## src/rtl/eth_rt_tx_arbiter_if.sv

```systemverilog
// Transmit-path arbitration bundle: requester levels, one-hot grant, engine start/select and engine busy.
interface eth_rt_tx_arbiter_if #(
    parameter int NUM_REQ = 3
);
    logic [NUM_REQ-1:0] req;
    logic [NUM_REQ-1:0] grant;
    logic               txStart;
    logic [1:0]         txSel;
    logic               txBusy;

    modport master (output req, output txBusy, input grant, input txStart, input txSel);
    modport slave  (input req, input txBusy, output grant, output txStart, output txSel);
endinterface

```

## src/rtl/eth_rt_tx_arbiter.sv

```systemverilog
// Real-time Ethernet TX arbiter: fixed priority for index 0, round-robin for 1..NUM_REQ-1, IPG and stall timeouts.
// Optional ETH_ARB_STATS_EN adds per-requester grant counters and a BUSY-length high-water mark.
module eth_rt_tx_arbiter #(
    parameter int NUM_REQ       = 3,
    parameter int IPG_CLKS      = 12,
    parameter int START_TIMEOUT = 16,
    parameter int MAX_BUSY      = 4000
) (
    input  logic                clk,
    input  logic                reset,
    eth_rt_tx_arbiter_if.slave  arb,
    input  logic                clearErrors,
    output logic                arbError,
    input  logic [15:0]         reg_raddr,
    output logic [31:0]         reg_rdata
);
    typedef enum logic [1:0] {IDLE = 2'd0, START = 2'd1, BUSY = 2'd2, GAP = 2'd3} state_t;

    localparam logic [1:0]  LAST_IDX    = 2'(NUM_REQ - 1);
    localparam logic [15:0] START_LIMIT = 16'(START_TIMEOUT - 1);
    localparam logic [15:0] BUSY_LIMIT  = 16'(MAX_BUSY - 1);
    localparam logic [15:0] IPG_LIMIT   = 16'(IPG_CLKS - 1);

    state_t             state_reg;
    logic [NUM_REQ-1:0] grant_reg;
    logic               tx_start_reg;
    logic [1:0]         tx_sel_reg;
    logic [1:0]         last_idx_reg;
    logic [15:0]        cnt_reg;
    logic               start_timeout_reg;
    logic               busy_timeout_reg;

    logic [3:0]         req_pad;
    logic [3:0]         grant_pad;
    logic [1:0]         winner;
    logic               winner_valid;
    logic [NUM_REQ-1:0] winner_onehot;
    logic               unused_raddr;

    assign req_pad      = 4'(arb.req);
    assign grant_pad    = 4'(grant_reg);
    assign unused_raddr = ^reg_raddr[15:8];

    // Index 0 pre-empts; otherwise scan from lastIdx+1, wrapping back to 1 (never to 0).
    always_comb begin
        logic [1:0] idx;
        idx          = last_idx_reg;
        winner       = 2'd0;
        winner_valid = 1'b0;
        if (req_pad[0]) begin
            winner_valid = 1'b1;
        end else begin
            for (int k = 1; k < NUM_REQ; k++) begin
                idx = (idx >= LAST_IDX) ? 2'd1 : idx + 2'd1;
                if (req_pad[idx] && !winner_valid) begin
                    winner       = idx;
                    winner_valid = 1'b1;
                end
            end
        end
    end

    for (genvar gi = 0; gi < NUM_REQ; gi++) begin : g_onehot
        assign winner_onehot[gi] = (winner == 2'(gi));
    end

    always_ff @(posedge clk or negedge reset) begin
        if (!reset) begin
            state_reg         <= IDLE;
            grant_reg         <= '0;
            tx_start_reg      <= 1'b0;
            tx_sel_reg        <= 2'd0;
            last_idx_reg      <= LAST_IDX;
            cnt_reg           <= 16'd0;
            start_timeout_reg <= 1'b0;
            busy_timeout_reg  <= 1'b0;
        end else begin
            // Clear first so a timeout set in the same cycle overrides it.
            if (clearErrors) begin
                start_timeout_reg <= 1'b0;
                busy_timeout_reg  <= 1'b0;
            end
            case (state_reg)
                IDLE: begin
                    if (winner_valid) begin
                        grant_reg    <= winner_onehot;
                        tx_sel_reg   <= winner;
                        tx_start_reg <= 1'b1;
                        cnt_reg      <= 16'd0;
                        state_reg    <= START;
                        if (winner != 2'd0) last_idx_reg <= winner;
                    end
                end
                START: begin
                    tx_start_reg <= 1'b0;
                    cnt_reg      <= cnt_reg + 16'd1;
                    if (arb.txBusy) begin
                        cnt_reg   <= 16'd0;
                        state_reg <= BUSY;
                    end else if (cnt_reg == START_LIMIT) begin
                        start_timeout_reg <= 1'b1;
                        grant_reg         <= '0;
                        cnt_reg           <= 16'd0;
                        state_reg         <= GAP;
                    end
                end
                BUSY: begin
                    cnt_reg <= cnt_reg + 16'd1;
                    if (!arb.txBusy) begin
                        grant_reg <= '0;
                        cnt_reg   <= 16'd0;
                        state_reg <= GAP;
                    end else if (cnt_reg == BUSY_LIMIT) begin
                        busy_timeout_reg <= 1'b1;
                        grant_reg        <= '0;
                        cnt_reg          <= 16'd0;
                        state_reg        <= GAP;
                    end
                end
                GAP: begin
                    // A stalled engine keeps the gap counter pinned until it finally drops busy.
                    if (arb.txBusy) begin
                        cnt_reg <= 16'd0;
                    end else if (cnt_reg == IPG_LIMIT) begin
                        cnt_reg   <= 16'd0;
                        state_reg <= IDLE;
                    end else begin
                        cnt_reg <= cnt_reg + 16'd1;
                    end
                end
                default: state_reg <= IDLE;
            endcase
        end
    end

    assign arb.grant   = grant_reg;
    assign arb.txStart = tx_start_reg;
    assign arb.txSel   = tx_sel_reg;
    assign arbError    = start_timeout_reg | busy_timeout_reg;

`ifdef ETH_ARB_STATS_EN
    logic [NUM_REQ-1:0][15:0] grant_cnt_reg;
    logic [NUM_REQ-1:0][15:0] grant_cnt_next;
    logic [15:0]              max_busy_reg;
    logic [15:0]              max_busy_next;
    logic [15:0]              max_busy_base;
    logic [15:0]              busy_len;
    logic                     busy_exit;
    logic                     grant_event;

    assign grant_event   = (state_reg == IDLE) && winner_valid;
    assign busy_len      = cnt_reg + 16'd1;
    assign busy_exit     = (state_reg == BUSY) && (!arb.txBusy || (cnt_reg == BUSY_LIMIT));
    assign max_busy_base = clearErrors ? 16'd0 : max_busy_reg;
    assign max_busy_next = (busy_exit && (busy_len > max_busy_base)) ? busy_len : max_busy_base;

    for (genvar gi = 0; gi < NUM_REQ; gi++) begin : g_grant_cnt
        assign grant_cnt_next[gi] = (clearErrors ? 16'd0 : grant_cnt_reg[gi])
                                  + {15'd0, grant_event & winner_onehot[gi]};
    end

    always_ff @(posedge clk or negedge reset) begin
        if (!reset) begin
            grant_cnt_reg <= '0;
            max_busy_reg  <= 16'd0;
        end else begin
            grant_cnt_reg <= grant_cnt_next;
            max_busy_reg  <= max_busy_next;
        end
    end
`endif

    always_comb begin
        reg_rdata = 32'd0;
        if (reg_raddr[7:4] == 4'hb) begin
            if (reg_raddr[3:0] == 4'd0) begin
                reg_rdata = {16'd0, last_idx_reg, state_reg, 2'd0,
                             busy_timeout_reg, start_timeout_reg, 4'd0, grant_pad};
            end
`ifdef ETH_ARB_STATS_EN
            for (int i = 0; i < NUM_REQ; i++) begin
                if (reg_raddr[3:0] == 4'(i + 1)) reg_rdata = {16'd0, grant_cnt_reg[i]};
            end
            if (reg_raddr[3:0] == 4'd7) reg_rdata = {16'd0, max_busy_reg};
`endif
        end
    end
endmodule

```

## src/flat_wrapper.sv

```systemverilog
// flat-port wrapper written by rule: the top's interface ports become plain ports
module eth_rt_tx_arbiter_flat 
#(
    parameter int NUM_REQ       = 3,
    parameter int IPG_CLKS      = 12,
    parameter int START_TIMEOUT = 16,
    parameter int MAX_BUSY      = 4000
)
  (clk, reset, clearErrors, arbError, reg_raddr, reg_rdata, arb_req, arb_txBusy, arb_grant, arb_txStart, arb_txSel);
  eth_rt_tx_arbiter_if #(.NUM_REQ(NUM_REQ)) arb_i ();
  input  logic clk;
  input  logic reset;
  input  logic clearErrors;
  output logic arbError;
  input  logic [15:0] reg_raddr;
  output logic [31:0] reg_rdata;
  input wire logic [$bits(arb_i.req)-1:0] arb_req;
  input wire logic [$bits(arb_i.txBusy)-1:0] arb_txBusy;
  output wire logic [$bits(arb_i.grant)-1:0] arb_grant;
  output wire logic [$bits(arb_i.txStart)-1:0] arb_txStart;
  output wire logic [$bits(arb_i.txSel)-1:0] arb_txSel;
  assign arb_i.req = arb_req;
  assign arb_i.txBusy = arb_txBusy;
  assign arb_grant = arb_i.grant;
  assign arb_txStart = arb_i.txStart;
  assign arb_txSel = arb_i.txSel;
  eth_rt_tx_arbiter #(.NUM_REQ(NUM_REQ), .IPG_CLKS(IPG_CLKS), .START_TIMEOUT(START_TIMEOUT), .MAX_BUSY(MAX_BUSY)) u_core (.clk(clk), .reset(reset), .arb(arb_i), .clearErrors(clearErrors), .arbError(arbError), .reg_raddr(reg_raddr), .reg_rdata(reg_rdata));
endmodule
```

## config.mk

```make
export PLATFORM = asap7
export DESIGN_NAME = eth_rt_tx_arbiter_flat
export DESIGN_NICKNAME = d
export VERILOG_FILES = /design/src/rtl/eth_rt_tx_arbiter_if.sv /design/src/rtl/eth_rt_tx_arbiter.sv /design/src/flat_wrapper.sv
export SDC_FILE = /design/constraint.sdc
export NUM_CORES = 1
export LEC_CHECK = 0
export BUFFER_PORTS_ARGS = -buffer_cell BUFx2_ASAP7_75t_R
export CAP_MARGIN = 10
export CORE_MARGIN = 1.2
export CORE_UTILIZATION = 55
export CORNER = BC
export CTS_BUF_LIST = BUFx4_ASAP7_75t_R BUFx8_ASAP7_75t_R
export DETAILED_ROUTE_END_ITERATION = 12
export GPL_TIMING_DRIVEN = 0
export PLACE_DENSITY = 0.84
export SLEW_MARGIN = 20
export SYNTH_ARGS = -nofsm -noshare
export SYNTH_HDL_FRONTEND = slang
export SYNTH_SLANG_ARGS = --single-unit
```

## constraint.sdc

```tcl
# times in ps, capacitances in fF
create_clock -name clk -period 490 [get_ports clk]
set_clock_uncertainty 5 [all_clocks]
set_input_delay 24.5 -clock clk [delete_from_list [all_inputs] [get_ports clk]]
set_output_delay 24.5 -clock clk [all_outputs]
set_load 10 [all_outputs]
```

### Word level (Yosys, flattened, before mapping)

Cells that the tools add are included.

* add/sub/neg operators: 3
* magnitude comparators: 4
* equality and inequality tests: 16
* muxes and demuxes: 47
* bitwise operators: 1
* reductions and logical operators: 13

Operators with widths (count)
* 16-bit 2-to-1 mux: 8
* 16-bit one-hot mux with 4 select lines: 1
* 16-bit by 4-bit == test with 1-bit output, second input constant: 2
* 32-bit 2-to-1 mux: 1
* 2-bit 2-to-1 mux: 12
* 16-bit by 1-bit adder with 16-bit output, second input constant: 1
* 16-bit by 12-bit == test with 1-bit output, second input constant: 1
* 1-bit 2-to-1 mux: 15
* 3-bit 2-to-1 mux: 5
* 5-bit AND reduction: 2
* 3-bit one-hot mux with 3 select lines: 1
* 2-bit one-hot mux with 4 select lines: 1
* 2-bit == test, second input constant: 3
* 2-bit by 3-bit < comparator with 1-bit output, second input constant: 2
* 2-bit by 1-bit != test with 1-bit output, second input constant: 3
* 3-bit by 2-bit != test with 1-bit output, second input constant: 2
* 2-bit by 1-bit adder with 2-bit output, second input constant: 2
* 1-bit binary-select mux with 2-bit select: 2
* 2-bit by 1-bit == test with 1-bit output, second input constant: 2
* 4-bit == test, second input constant: 1
* 2-bit greater-or-equal comparator, second input constant: 2
* 2-bit zero test: 2
* 4-bit zero test: 1
* 2-bit != test, second input constant: 2
* other kinds (8): 10

* register bits after elaboration: 28
* output and inout port bits: 39

### Depth between registers and ports, before layout

Gate-level depths: netlist of run 1.

* depth after elaboration: 13
* depth in mapped cells: 7
* mapped depth without buffers: 5

### Worst setup path after synthesis of run 1

No wires, ideal clock.

* kind: register -> register
* from: register u_core.cnt_reg[4]
* to: register u_core.cnt_reg[13]
* arrival: 194.1 ps
* slack: 276.3 ps
* stages on the path, launching flop included: 6
* buffers on the path: 0
* clock period less this slack: 213.7 ps
* path through: DFFASRHQNx1 OR5x1 AO211x2 OR4x1 XOR2x2 AND2x4

* cells in the longest elaborated chain, start to end: 4
* elaborated cells between the ends (all ways): 11

RTL lines
* start, declared: line eth_rt_tx_arbiter.sv:29 `logic [15:0] cnt_reg;`
* start signal, assigned: line eth_rt_tx_arbiter.sv:96 `cnt_reg <= cnt_reg + 16'd1;`
* start signal, assigned: line eth_rt_tx_arbiter.sv:108 `cnt_reg <= cnt_reg + 16'd1;`
* start signal, assigned: line eth_rt_tx_arbiter.sv:128 `cnt_reg <= cnt_reg + 16'd1;`
* 16-bit by 1-bit adder with 16-bit output, or another cell as far along: line eth_rt_tx_arbiter.sv:96, eth_rt_tx_arbiter.sv:108, eth_rt_tx_arbiter.sv:128
* 16-bit 2-to-1 mux, on equally long branches: line eth_rt_tx_arbiter.sv:124, eth_rt_tx_arbiter.sv:100, eth_rt_tx_arbiter.sv:113
* 16-bit 2-to-1 mux, on equally long branches: line eth_rt_tx_arbiter.sv:122, eth_rt_tx_arbiter.sv:97, eth_rt_tx_arbiter.sv:109
* 16-bit one-hot mux with 4 select lines *: line eth_rt_tx_arbiter.sv:83 `case (state_reg)`

Every way passes the cells marked *; elsewhere a longest branch is shown, timed or not.
A chain may end at the register's enable or synchronous reset.

### Worst setup path in the final report of run 1

* from: register u_core.cnt_reg[1]
* to: register u_core.cnt_reg[13]

The elaborated chain is that of the path after synthesis.

==> results of run 1 <==
-- worst paths after layout --
| kind | to | slack, ps | cells after the start |
|---|---|---|---|
| worst max-delay path | u_core.cnt_reg[13] | 263 | 5 |
| worst min-delay path | u_core.cnt_reg[15] | 0.7 | 2 |
| worst max register to register | u_core.cnt_reg[13] | 263 | 5 |
| worst min register to register | u_core.busy_timeout_reg | 37 | 1 |
| max in group asynchronous | u_core.last_idx_reg[1] | 437 | 2 |
| min in group clk | u_core.start_timeout_reg | 5 | 4 |
-- per-stage QoR --
step,setup slack [ps],utilization
finish,263,0.720
global route,260,0.720
CTS,264,0.720
detailed placement,267,0.709
global placement,268,0.709
floorplan,276,-
-- area by class of cell --
cell class              count  share of cell area
tie cells                  51              0.0654
plain buffers              32              0.0743
flip-flops and latches     28               0.311
well taps                  50              0.0427
multi-input cells         131               0.400
repair buffers             33              0.0705
inverters                  21              0.0273
clock buffers               3             0.00897
-- critical path: cells and delay by family (launching register included) --
kind	cells	cell delay, ps
and+or+nand+nor	3	93
DFF	1	58
xor gates and xnor gates	1	28
AOI/OAI and AO/OA	1	28
-- cells by family (layout without fill, tap and decap cells) --
family	after synthesis	count (layout)
simple gates	87	87
buf+inv	53	89
compound gates	36	36
flops	28	28
xor+xnor	8	8
other cells	2	51
-- cells in the final DEF, fill, tap and decap left out --
master	count
AND2x4	5
AO21x1	15
AND2x2	5
AO211x2	1
BUFx6f	2
AND3x1	6
AND3x2	5
BUFx3	4
XNOR2x2	5
OR3x1	7
AO32x1	2
NOR3x1	1
OR2x2	5
XOR2x2	3
BUFx4	3
OA21x2	2
AOI21x1	3
TIELOx1	23
INVx2	1
OR4x1	9
AND4x1	11
TIEHIx1	28
OAI22x1	2
AND5x1	1
DFFASRHQNx1	28
NOR2x1	16
OR5x1	3
OAI21x1	8
NAND2x1	13
OA211x2	3
INVx1	20
BUFx2	59
-- report_power, final --
group / switching, mW / internal [mW] / total [mW]
Sequential: 0.0138 / 0.0876 / 0.101
Clock: 0.0245 / 0.0149 / 0.0395
Combinational: 0.122 / 0.0798 / 0.202
Total: 0.160 / 0.182 / 0.343
-- per-layer routing --
metal  global-route usage  routed length [um]  share of wire  vias up
M7                      0                   0              0        -
M6                      0                   0              0        0
M5                 0.0242                  33          0.063        0
M4                 0.0192                  49          0.094       38
M3                  0.152                 256           0.49      139
M2                  0.151                 183           0.35     1063
M1                      -                   -              -      823
-- repair_timing --
action                    4_1_cts  5_1_grt
setup buffers                   0        0
hold endpoints to repair       29        0
hold buffers                    3        0
==> flow_summary.json, run 1 <==
{
  "multiInputGateArea_sq_um": 13.6,
  "wl_per_cell_um": 1.50,
  "hold_viol": 0,
  "ys_seq_area_frac": 0.382,
  "port_buffers": 30,
  "cts.sink_count": 28,
  "dr.pass1.iters": 4,
  "hpwl_um": 424,
  "r2r_start": "u_core.cnt_reg[1]",
  "syn_avg_cell_area_sq_um": 0.130,
  "slowest_delay_ps": 58,
  "ant_nets": 0,
  "placedCellCount": 343,
  "tns_ps": 0,
  "rsz0062_at_grt": "false",
  "ys_types": 31,
  "synth_xor_area_frac": 0.0461,
  "synthToLayoutAreaGrowth_pct": 22.7,
  "yosysTopAreaCellShare": 0.382,
  "p_per_area_nw_per_um2": 10000,
  "crit_start": "u_core.cnt_reg[1]",
  "fp.dieW_um": 9.51,
  "synth_cells": 214,
  "dpl_cell_area_sq_um": 33.6,
  "htree_levels": 1,
  "num-fill-cells": 260,
  "required_ps": 514,
  "worstSkewPairLatency_ps": 41,
  "fin_area_sq_um": 34.1,
  "yosys_warnings": 1,
  "synthAdderAreaFrac": 0,
  "min-delay-path-class": "primary input to asynchronous set/reset pin",
  "regArea_sq_um": 10.6,
  "pin_count": 62,
  "synth.largest_area_cell": "DFFASRHQNx1",
  "critPathKind": "flip-flop to flip-flop",
  "synth_commonest_cells": "DFFASRHQNx1, BUFx2, INVx1, NOR2x1, AO21x1",
  "vias": 2063,
  "nets": 324,
  "finalSetupViolations": 0,
  "largest_reg_flops": 16,
  "drv_cap": 0,
  "max_freq_ghz": 4.41,
  "yosys_most_used_dff": "DFFASRHQNx1",
  "drive_gt1_frac": 0.344,
  "finalNonFillerCells": 349,
  "routed_wl_um": 523,
  "row_count": 25,
  "via_per_inst": 5.91,
  "die_area_sq_um": 90.5,
  "critPathLaunchType": "flip-flop",
  "path_cells": "OR5x1 -> AO211x2 -> OR4x1 -> XOR2x2 -> AND2x4",
  "arrival_ps": 251,
  "endpoint_kind": "flip-flop",
  "slew_violations": 0,
  "clkTransAtPathRegs_ps": 21,
  "cp_slowest_cell": "DFFASRHQNx1",
  "cts_root_buffer": "BUFx4",
  "die_h_um": 9.51,
  "cts_tree": "built",
  "drtIter0Drc": 11,
  "start_util": 0.587,
  "cts_resized": 0,
  "ir_worst_vdd_v": 0.00281,
  "layout_min_cycle_time_ps": 227,
  "synth-simple-area-share": 0.304,
  "worst_hold_slack_ps": 0.722,
  "coreArea_sq_um": 47.4,
  "n_antenna_cell": 0,
  "grt_overflow_total": 0,
  "total_power_mw": 0.343,
  "cts_buffers": 3,
  "worstMarginPinSlew_ps": 91.2,
  "yosysMostFrequentCell": "DFFASRHQNx1",
  "synthTopCellsByArea": "DFFASRHQNx1, BUFx2, NOR2x1",
  "p_leak_nw": 17.7,
  "synth-async-reset-ratio": 1.00,
  "grt_pass1_vias": 1936,
  "grt_usage": 0.0716,
  "synth_compound_area_frac": 0.140,
  "ys_seq_elements": 28,
  "grt_max_degree": 29,
  "grt_pass1_wl_um": 846,
  "status": "complete, no violations",
  "cts_max_path_buffers": 2,
  "maxSlewHeadroom": 0.715,
  "gp_congestion": 0.526,
  "drc": 0,
  "worst-path-max-fanout": 8,
  "period_share": 0.463,
  "syn_area_sq_um": 27.8,
  "synth_comb_area_leader": "simple AND/OR/NAND/NOR gates"
}
(Power assumes the default switching activity.)
==> run 2: changes to the inputs <==
--- a/config.mk
+++ b/config.mk
@@ -8,12 +8,12 @@
 export BUFFER_PORTS_ARGS = -buffer_cell BUFx2_ASAP7_75t_R
 export CAP_MARGIN = 10
 export CORE_MARGIN = 1.2
-export CORE_UTILIZATION = 55
+export CORE_UTILIZATION = 49
 export CORNER = BC
 export CTS_BUF_LIST = BUFx4_ASAP7_75t_R BUFx8_ASAP7_75t_R
 export DETAILED_ROUTE_END_ITERATION = 12
 export GPL_TIMING_DRIVEN = 0
-export PLACE_DENSITY = 0.84
+export PLACE_DENSITY = 0.79
 export SLEW_MARGIN = 20
 export SYNTH_ARGS = -nofsm -noshare
 export SYNTH_HDL_FRONTEND = slang
==> constraint.sdc (replaced) <==
# times in ps, capacitances in fF
create_clock -name clk -period 195 [get_ports clk]
set_clock_uncertainty 5 [all_clocks]
set_input_delay 9.75 -clock clk [delete_from_list [all_inputs] [get_ports clk]]
set_output_delay 9.75 -clock clk [all_outputs]
set_load 10 [all_outputs]
==> flow_summary.json, run 2 (synthesized netlist as in run 1, its figures left out) <==
{
  "status": "finished with violations",
  "violations": "negative setup slack",
  "hpwl_um": 391,
  "nets": 365,
  "power_frac_seq": 0.265,
  "cts.sink_count": 28,
  "p_leak_nw": 23.4,
  "critPathKind": "flip-flop to flip-flop",
  "pin_count": 62,
  "switching_share": 0.440,
  "fp.dieW_um": 9.93,
  "required_ps": 220,
  "hold_viol": 0,
  "start_util": 0.512,
  "port_buffers": 30,
  "coreArea_sq_um": 54.3,
  "timing.final.ws_setup_ps": -16.3,
  "grt_usage": 0.0699,
  "min-delay-path-class": "primary input to flip-flop",
  "clkTransAtPathRegs_ps": 21,
  "finalSetupViolations": 23,
  "endpoint_kind": "flip-flop",
  "rsz0062_at_grt": "true",
  "layout_min_cycle_time_ps": 211,
  "clkPwrFrac": 0.131,
  "cts_max_path_buffers": 2,
  "maxSlewHeadroom": 0.728,
  "critPathLaunchType": "flip-flop",
  "die_area_sq_um": 98.7,
  "worst-path-max-fanout": 4,
  "grt_pass1_wl_um": 917,
  "placedCellCount": 347,
  "htree_levels": 1,
  "ir_worst_vdd_v": 0.00701,
  "grt_max_degree": 28,
  "drtIter0Drc": 33,
  "cts_tree": "built",
  "vias": 2211,
  "synthToLayoutAreaGrowth_pct": 38.0,
  "finalNonFillerCells": 395,
  "p_comb_frac": 0.604,
  "drc": 0,
  "final_cell_mix": "BUFx2, BUFx3, DFFASRHQNx1, TIEHIx1, TIELOx1",
  "p_per_area_nw_per_um2": 24600,
  "drive_gt1_frac": 0.449,
  "max_freq_ghz": 4.73,
  "period_share": 1.08,
  "via_per_inst": 5.60,
  "cts_root_buffer": "BUFx4",
  "routed_wl_um": 557,
  "worst_hold_slack_ps": 1.71,
  "largest_reg_flops": 16,
  "gp_congestion": 0.529,
  "worstSkewPairLatency_ps": 41,
  "p_switching_mw": 0.416,
  "grt_overflow_total": 0,
  "ant_nets": 0,
  "dr.pass1.iters": 4,
  "n_antenna_cell": 0,
  "drv_cap": 0,
  "worstMarginPinSlew_ps": 87.0,
  "layout_commonest_cell": "BUFx2",
  "cts_buffers": 3,
  "reg2regPathDepth": 7,
  "die_h_um": 9.93,
  "internal_power_mw": 0.529,
  "grt_pass1_vias": 2056,
  "min_path_cells": 4,
  "num-fill-cells": 293,
  "slew_violations": 0,
  "wl_per_cell_um": 1.41,
  "row_count": 27,
  "arrival_ps": 236
}
[run 2: cell types whose count changed in the layout (fill, tap and decap cells not counted), moves of 2 or more]
cell,change
BUFx3,+34
BUFx2,+5
AND4x1,-4
AND4x2,+4
AO21x1,-2
AO21x2,+2
BUFx6f,+2
[run 2: worst paths after layout]
| kind | startpoint | endpoint | slack (ps) |
|---|---|---|---|
| min | arb_req[0] | u_core.last_idx_reg[0] | 2 |
| min in group asynchronous | reset | u_core.last_idx_reg[1] | 11 |
| min reg2reg | u_core.busy_timeout_reg | u_core.busy_timeout_reg | 37 |
| max | u_core.cnt_reg[1] | u_core.arb.txSel[1] | -16 |
| max in group asynchronous | reset | u_core.arb.grant[1] | 132 |
| max reg2reg | u_core.cnt_reg[1] | u_core.arb.txSel[1] | -16 |
[run 2: cell type report]
class	count	area, sq um	share of cell area
well taps	54	1.57	0.0410
inverters	21	0.948	0.0247
plain buffers	31	2.48	0.0646
multi-input cells	131	14.0	0.364
clock buffers	4	0.481	0.0125
tie cells	51	2.23	0.0581
repair buffers	75	6.09	0.159
flip-flops and latches	28	10.6	0.276
[run 2: metrics by stage]
stage | worst slack, ps | power, mW | setup TNS, ps | utilization | area, sq um
after floorplan | -18.6 | 0.695 | -44.8 | - | 30.2
after global placement | -27.4 | 0.757 | -199 | 0.624 | 33.9
after detailed placement | -27.3 | 0.759 | -210 | 0.624 | 33.9
after CTS | -13.3 | 0.941 | -188 | 0.687 | 37.3
after global routing | -19.4 | 0.978 | -307 | 0.707 | 38.4
final | -16.3 | 0.945 | -209 | 0.707 | 38.4
[run 2: what timing repair did]
| item | CTS | global route |
|---|---|---|
| hold buffers | 9 | 2 |
| endpoints found under the setup margin | 18 | 25 |
| endpoints found under the hold margin | 30 | 1 |
| gates resized for setup | 8 | 3 |
| pin swaps | 19 | 6 |
| setup buffers | 23 | 11 |
| cloned | 1 | 0 |
[run 2: critical path, cell delays in order (launching register included)]
cell,delay (ps)
DFFASRHQNx1,45
BUFx3,18
OR4x1,36
NOR2x1,18
BUFx3,16
AO21x2,19
OA211x2,26
AO21x1,14
[run 2: power by group through the flow]
stage | logic, mW | clock network (mW) | registers [mW]
2_1_floorplan | 0.439 | 0 | 0.256
3_3_place_gp | 0.499 | 0 | 0.258
3_5_place_dp | 0.500 | 0 | 0.259
4_1_cts | 0.566 | 0.127 | 0.248
5_1_grt | 0.593 | 0.132 | 0.253
6_report | 0.570 | 0.124 | 0.250
[run 2: routing by layer]
layer	track usage	vias to the layer above	routed length [um]
M1	-	906	-
M2	0.158	1131	199
M3	0.142	133	277
M4	0.0115	41	40
M5	0.0278	0	39
M6	0	0	0
M7	0	-	0
==> run 3: changes to the inputs <==
--- a/config.mk
+++ b/config.mk
@@ -5,12 +5,13 @@
 export SDC_FILE = /design/constraint.sdc
 export NUM_CORES = 1
 export LEC_CHECK = 0
+export ABC_CLOCK_PERIOD_IN_PS = 195
 export BUFFER_PORTS_ARGS = -buffer_cell BUFx2_ASAP7_75t_R
 export CAP_MARGIN = 10
 export CORE_MARGIN = 1.2
-export CORE_UTILIZATION = 49
+export CORE_UTILIZATION = 48
 export CORNER = BC
-export CTS_BUF_LIST = BUFx4_ASAP7_75t_R BUFx8_ASAP7_75t_R
+export CTS_BUF_LIST = BUFx4_ASAP7_75t_R BUFx8_ASAP7_75t_R BUFx16f_ASAP7_75t_R
 export DETAILED_ROUTE_END_ITERATION = 12
 export GPL_TIMING_DRIVEN = 0
 export PLACE_DENSITY = 0.79
==> flow_summary.json, run 3 (synthesized netlist as in run 1, its figures left out) <==
{
  "power_frac_seq": 0.274,
  "fin_area_sq_um": 37.7,
  "cts_buffers": 3,
  "internal_power_mw": 0.502,
  "finalSetupViolations": 22,
  "hpwl_um": 409,
  "drtIter0Drc": 34,
  "grt_pass1_vias": 2027,
  "placedCellCount": 347,
  "endpoint_kind": "flip-flop",
  "num-fill-cells": 306,
  "min-delay-path-class": "primary input to flip-flop",
  "cp_slowest_cell": "DFFASRHQNx1",
  "p_per_area_nw_per_um2": 24500,
  "timing.final.ws_setup_ps": -13.3,
  "htree_levels": 1,
  "slew_violations": 0,
  "ir_worst_vdd_v": 0.00554,
  "synthToLayoutAreaGrowth_pct": 35.6,
  "critPathLaunchType": "flip-flop",
  "die_h_um": 10.0,
  "die_area_sq_um": 100,
  "coreArea_sq_um": 55.1,
  "p_switching_mw": 0.420,
  "slowest_delay_ps": 49,
  "reg2regPathDepth": 7,
  "cts_root_buffer": "BUFx4",
  "path_cells": "BUFx3 -> OR4x1 -> NOR2x1 -> AOI21x1 -> OR4x2 -> BUFx6f -> AND2x4",
  "cts_max_path_buffers": 2,
  "required_ps": 229,
  "r2r_start": "u_core.cnt_reg[3]",
  "crit_start": "u_core.cnt_reg[3]",
  "fin_util": 0.684,
  "violations": "negative setup slack",
  "largest_reg_flops": 16,
  "grt_max_degree": 28,
  "p_leak_nw": 22.3,
  "hold_viol": 0,
  "cts_tree": "built",
  "pin_count": 62,
  "drv_cap": 0,
  "gp_congestion": 0.527,
  "n_antenna_cell": 0,
  "port_buffers": 30,
  "clkTransAtPathRegs_ps": 21,
  "rsz0062_at_grt": "true",
  "fp.dieW_um": 10.0,
  "grt_pass1_wl_um": 934,
  "drc": 0,
  "switching_share": 0.455,
  "worst-path-stages": 7,
  "cp_num_buf_inv": 2,
  "wl_per_cell_um": 1.48,
  "rrSetupSlack_ps": -13,
  "layout_min_cycle_time_ps": 208,
  "status": "finished with violations",
  "worstSkewPairLatency_ps": 41,
  "ant_nets": 0,
  "vias": 2226,
  "reg2reg_to": "u_core.cnt_reg[13]",
  "routed_wl_um": 576,
  "maxSlewHeadroom": 0.732,
  "via_per_inst": 5.74,
  "path_delay_family": "simple AND/OR/NAND/NOR gates",
  "crit_end": "u_core.cnt_reg[13]",
  "critPathKind": "flip-flop to flip-flop",
  "max_freq_ghz": 4.80,
  "grt_usage": 0.0706,
  "start_util": 0.505,
  "clkPwrFrac": 0.108,
  "worstMarginPinSlew_ps": 85.9,
  "layout_commonest_cell": "BUFx2",
  "drive_gt1_frac": 0.440,
  "dpl_cell_area_sq_um": 33.9,
  "p_comb_frac": 0.618,
  "final_cell_mix": "BUFx2, BUFx3, DFFASRHQNx1, TIEHIx1, TIELOx1",
  "worst-path-max-fanout": 5,
  "cts.sink_count": 28,
  "period_share": 1.07,
  "nets": 359,
  "dr.pass1.iters": 5,
  "arrival_ps": 243,
  "grt_overflow_total": 0,
  "row_count": 27,
  "finalNonFillerCells": 388
}
run 3: cell count changes in the layout (fill, tap and decap cells not counted), sizes merged:
cell  delta
BUF      -7
run 3: worst reg2reg max path, stage delays in order, from the launching register on:
cell and delay [ps]:
DFFASRHQNx1 49, BUFx3 18, OR4x1 36, NOR2x1 18, AOI21x1 10, OR4x2 37, BUFx6f 20, AND2x4 15
run 3: repair_timing:
action                                 in CTS  in global routing
resized for setup                           8                  7
hold buffers                                9                  0
pin swaps                                  14                 13
setup endpoints to repair                  18                 23
cloned                                      2                  0
setup buffers                              19                 10
endpoints found under the hold margin      30                  0
run 3: worst min path at each step:
stage                 from                 endpoint  slack (ps)  depth (start not counted)
6_report        arb_txBusy      u_core.state_reg[0]           2                          4
5_1_grt         arb_txBusy      u_core.state_reg[0]           2                          4
4_1_cts         arb_txBusy      u_core.state_reg[0]         0.3                          4
3_5_place_dp   clearErrors  u_core.busy_timeout_reg          13                          2
3_3_place_gp   clearErrors  u_core.busy_timeout_reg          13                          2
2_1_floorplan        reset   u_core.last_idx_reg[1]         -21                          0
run 3: power by group through the flow:
stage / logic (mW) / registers [mW] / clock network, mW
global placement: 0.499 / 0.259 / 0
floorplan: 0.439 / 0.256 / 0
detailed placement: 0.500 / 0.260 / 0
finish: 0.570 / 0.253 / 0.0999
global route: 0.589 / 0.255 / 0.108
CTS: 0.541 / 0.250 / 0.101
run 3: per-stage QoR:
step	power (mW)	hold slack (ps)	TNS (ps)	setup WS, ps
6_report	0.923	1.67	-185	-13.3
3_3_place_gp	0.758	13.0	-205	-27.5
2_1_floorplan	0.695	-21.0	-44.8	-18.6
5_1_grt	0.953	2.21	-309	-18.9
4_1_cts	0.892	0.334	-109	-12.0
3_5_place_dp	0.760	13.0	-237	-27.5
run 3: metal layers:
layer  wire, um  vias to the layer above  global-route usage
M2          197                     1149               0.154
M3          281                      149               0.143
M7            0                        -                   0
M4           63                       35              0.0227
M6            0                        0                   0
M5           33                        0              0.0232
M1            -                      893                   -
run 3: final cells by class:
| type | instances | area, sq um | share of cell area |
|---|---|---|---|
| sequential | 28 | 10.6 | 0.281 |
| tie | 51 | 2.23 | 0.0591 |
| buffer | 31 | 2.54 | 0.0673 |
| clock buffer | 3 | 0.306 | 0.00812 |
| tap | 54 | 1.57 | 0.0417 |
| timing repair buffer | 69 | 5.54 | 0.147 |
| multi-input combinational | 131 | 14.0 | 0.370 |
| inverter | 21 | 0.948 | 0.0251 |
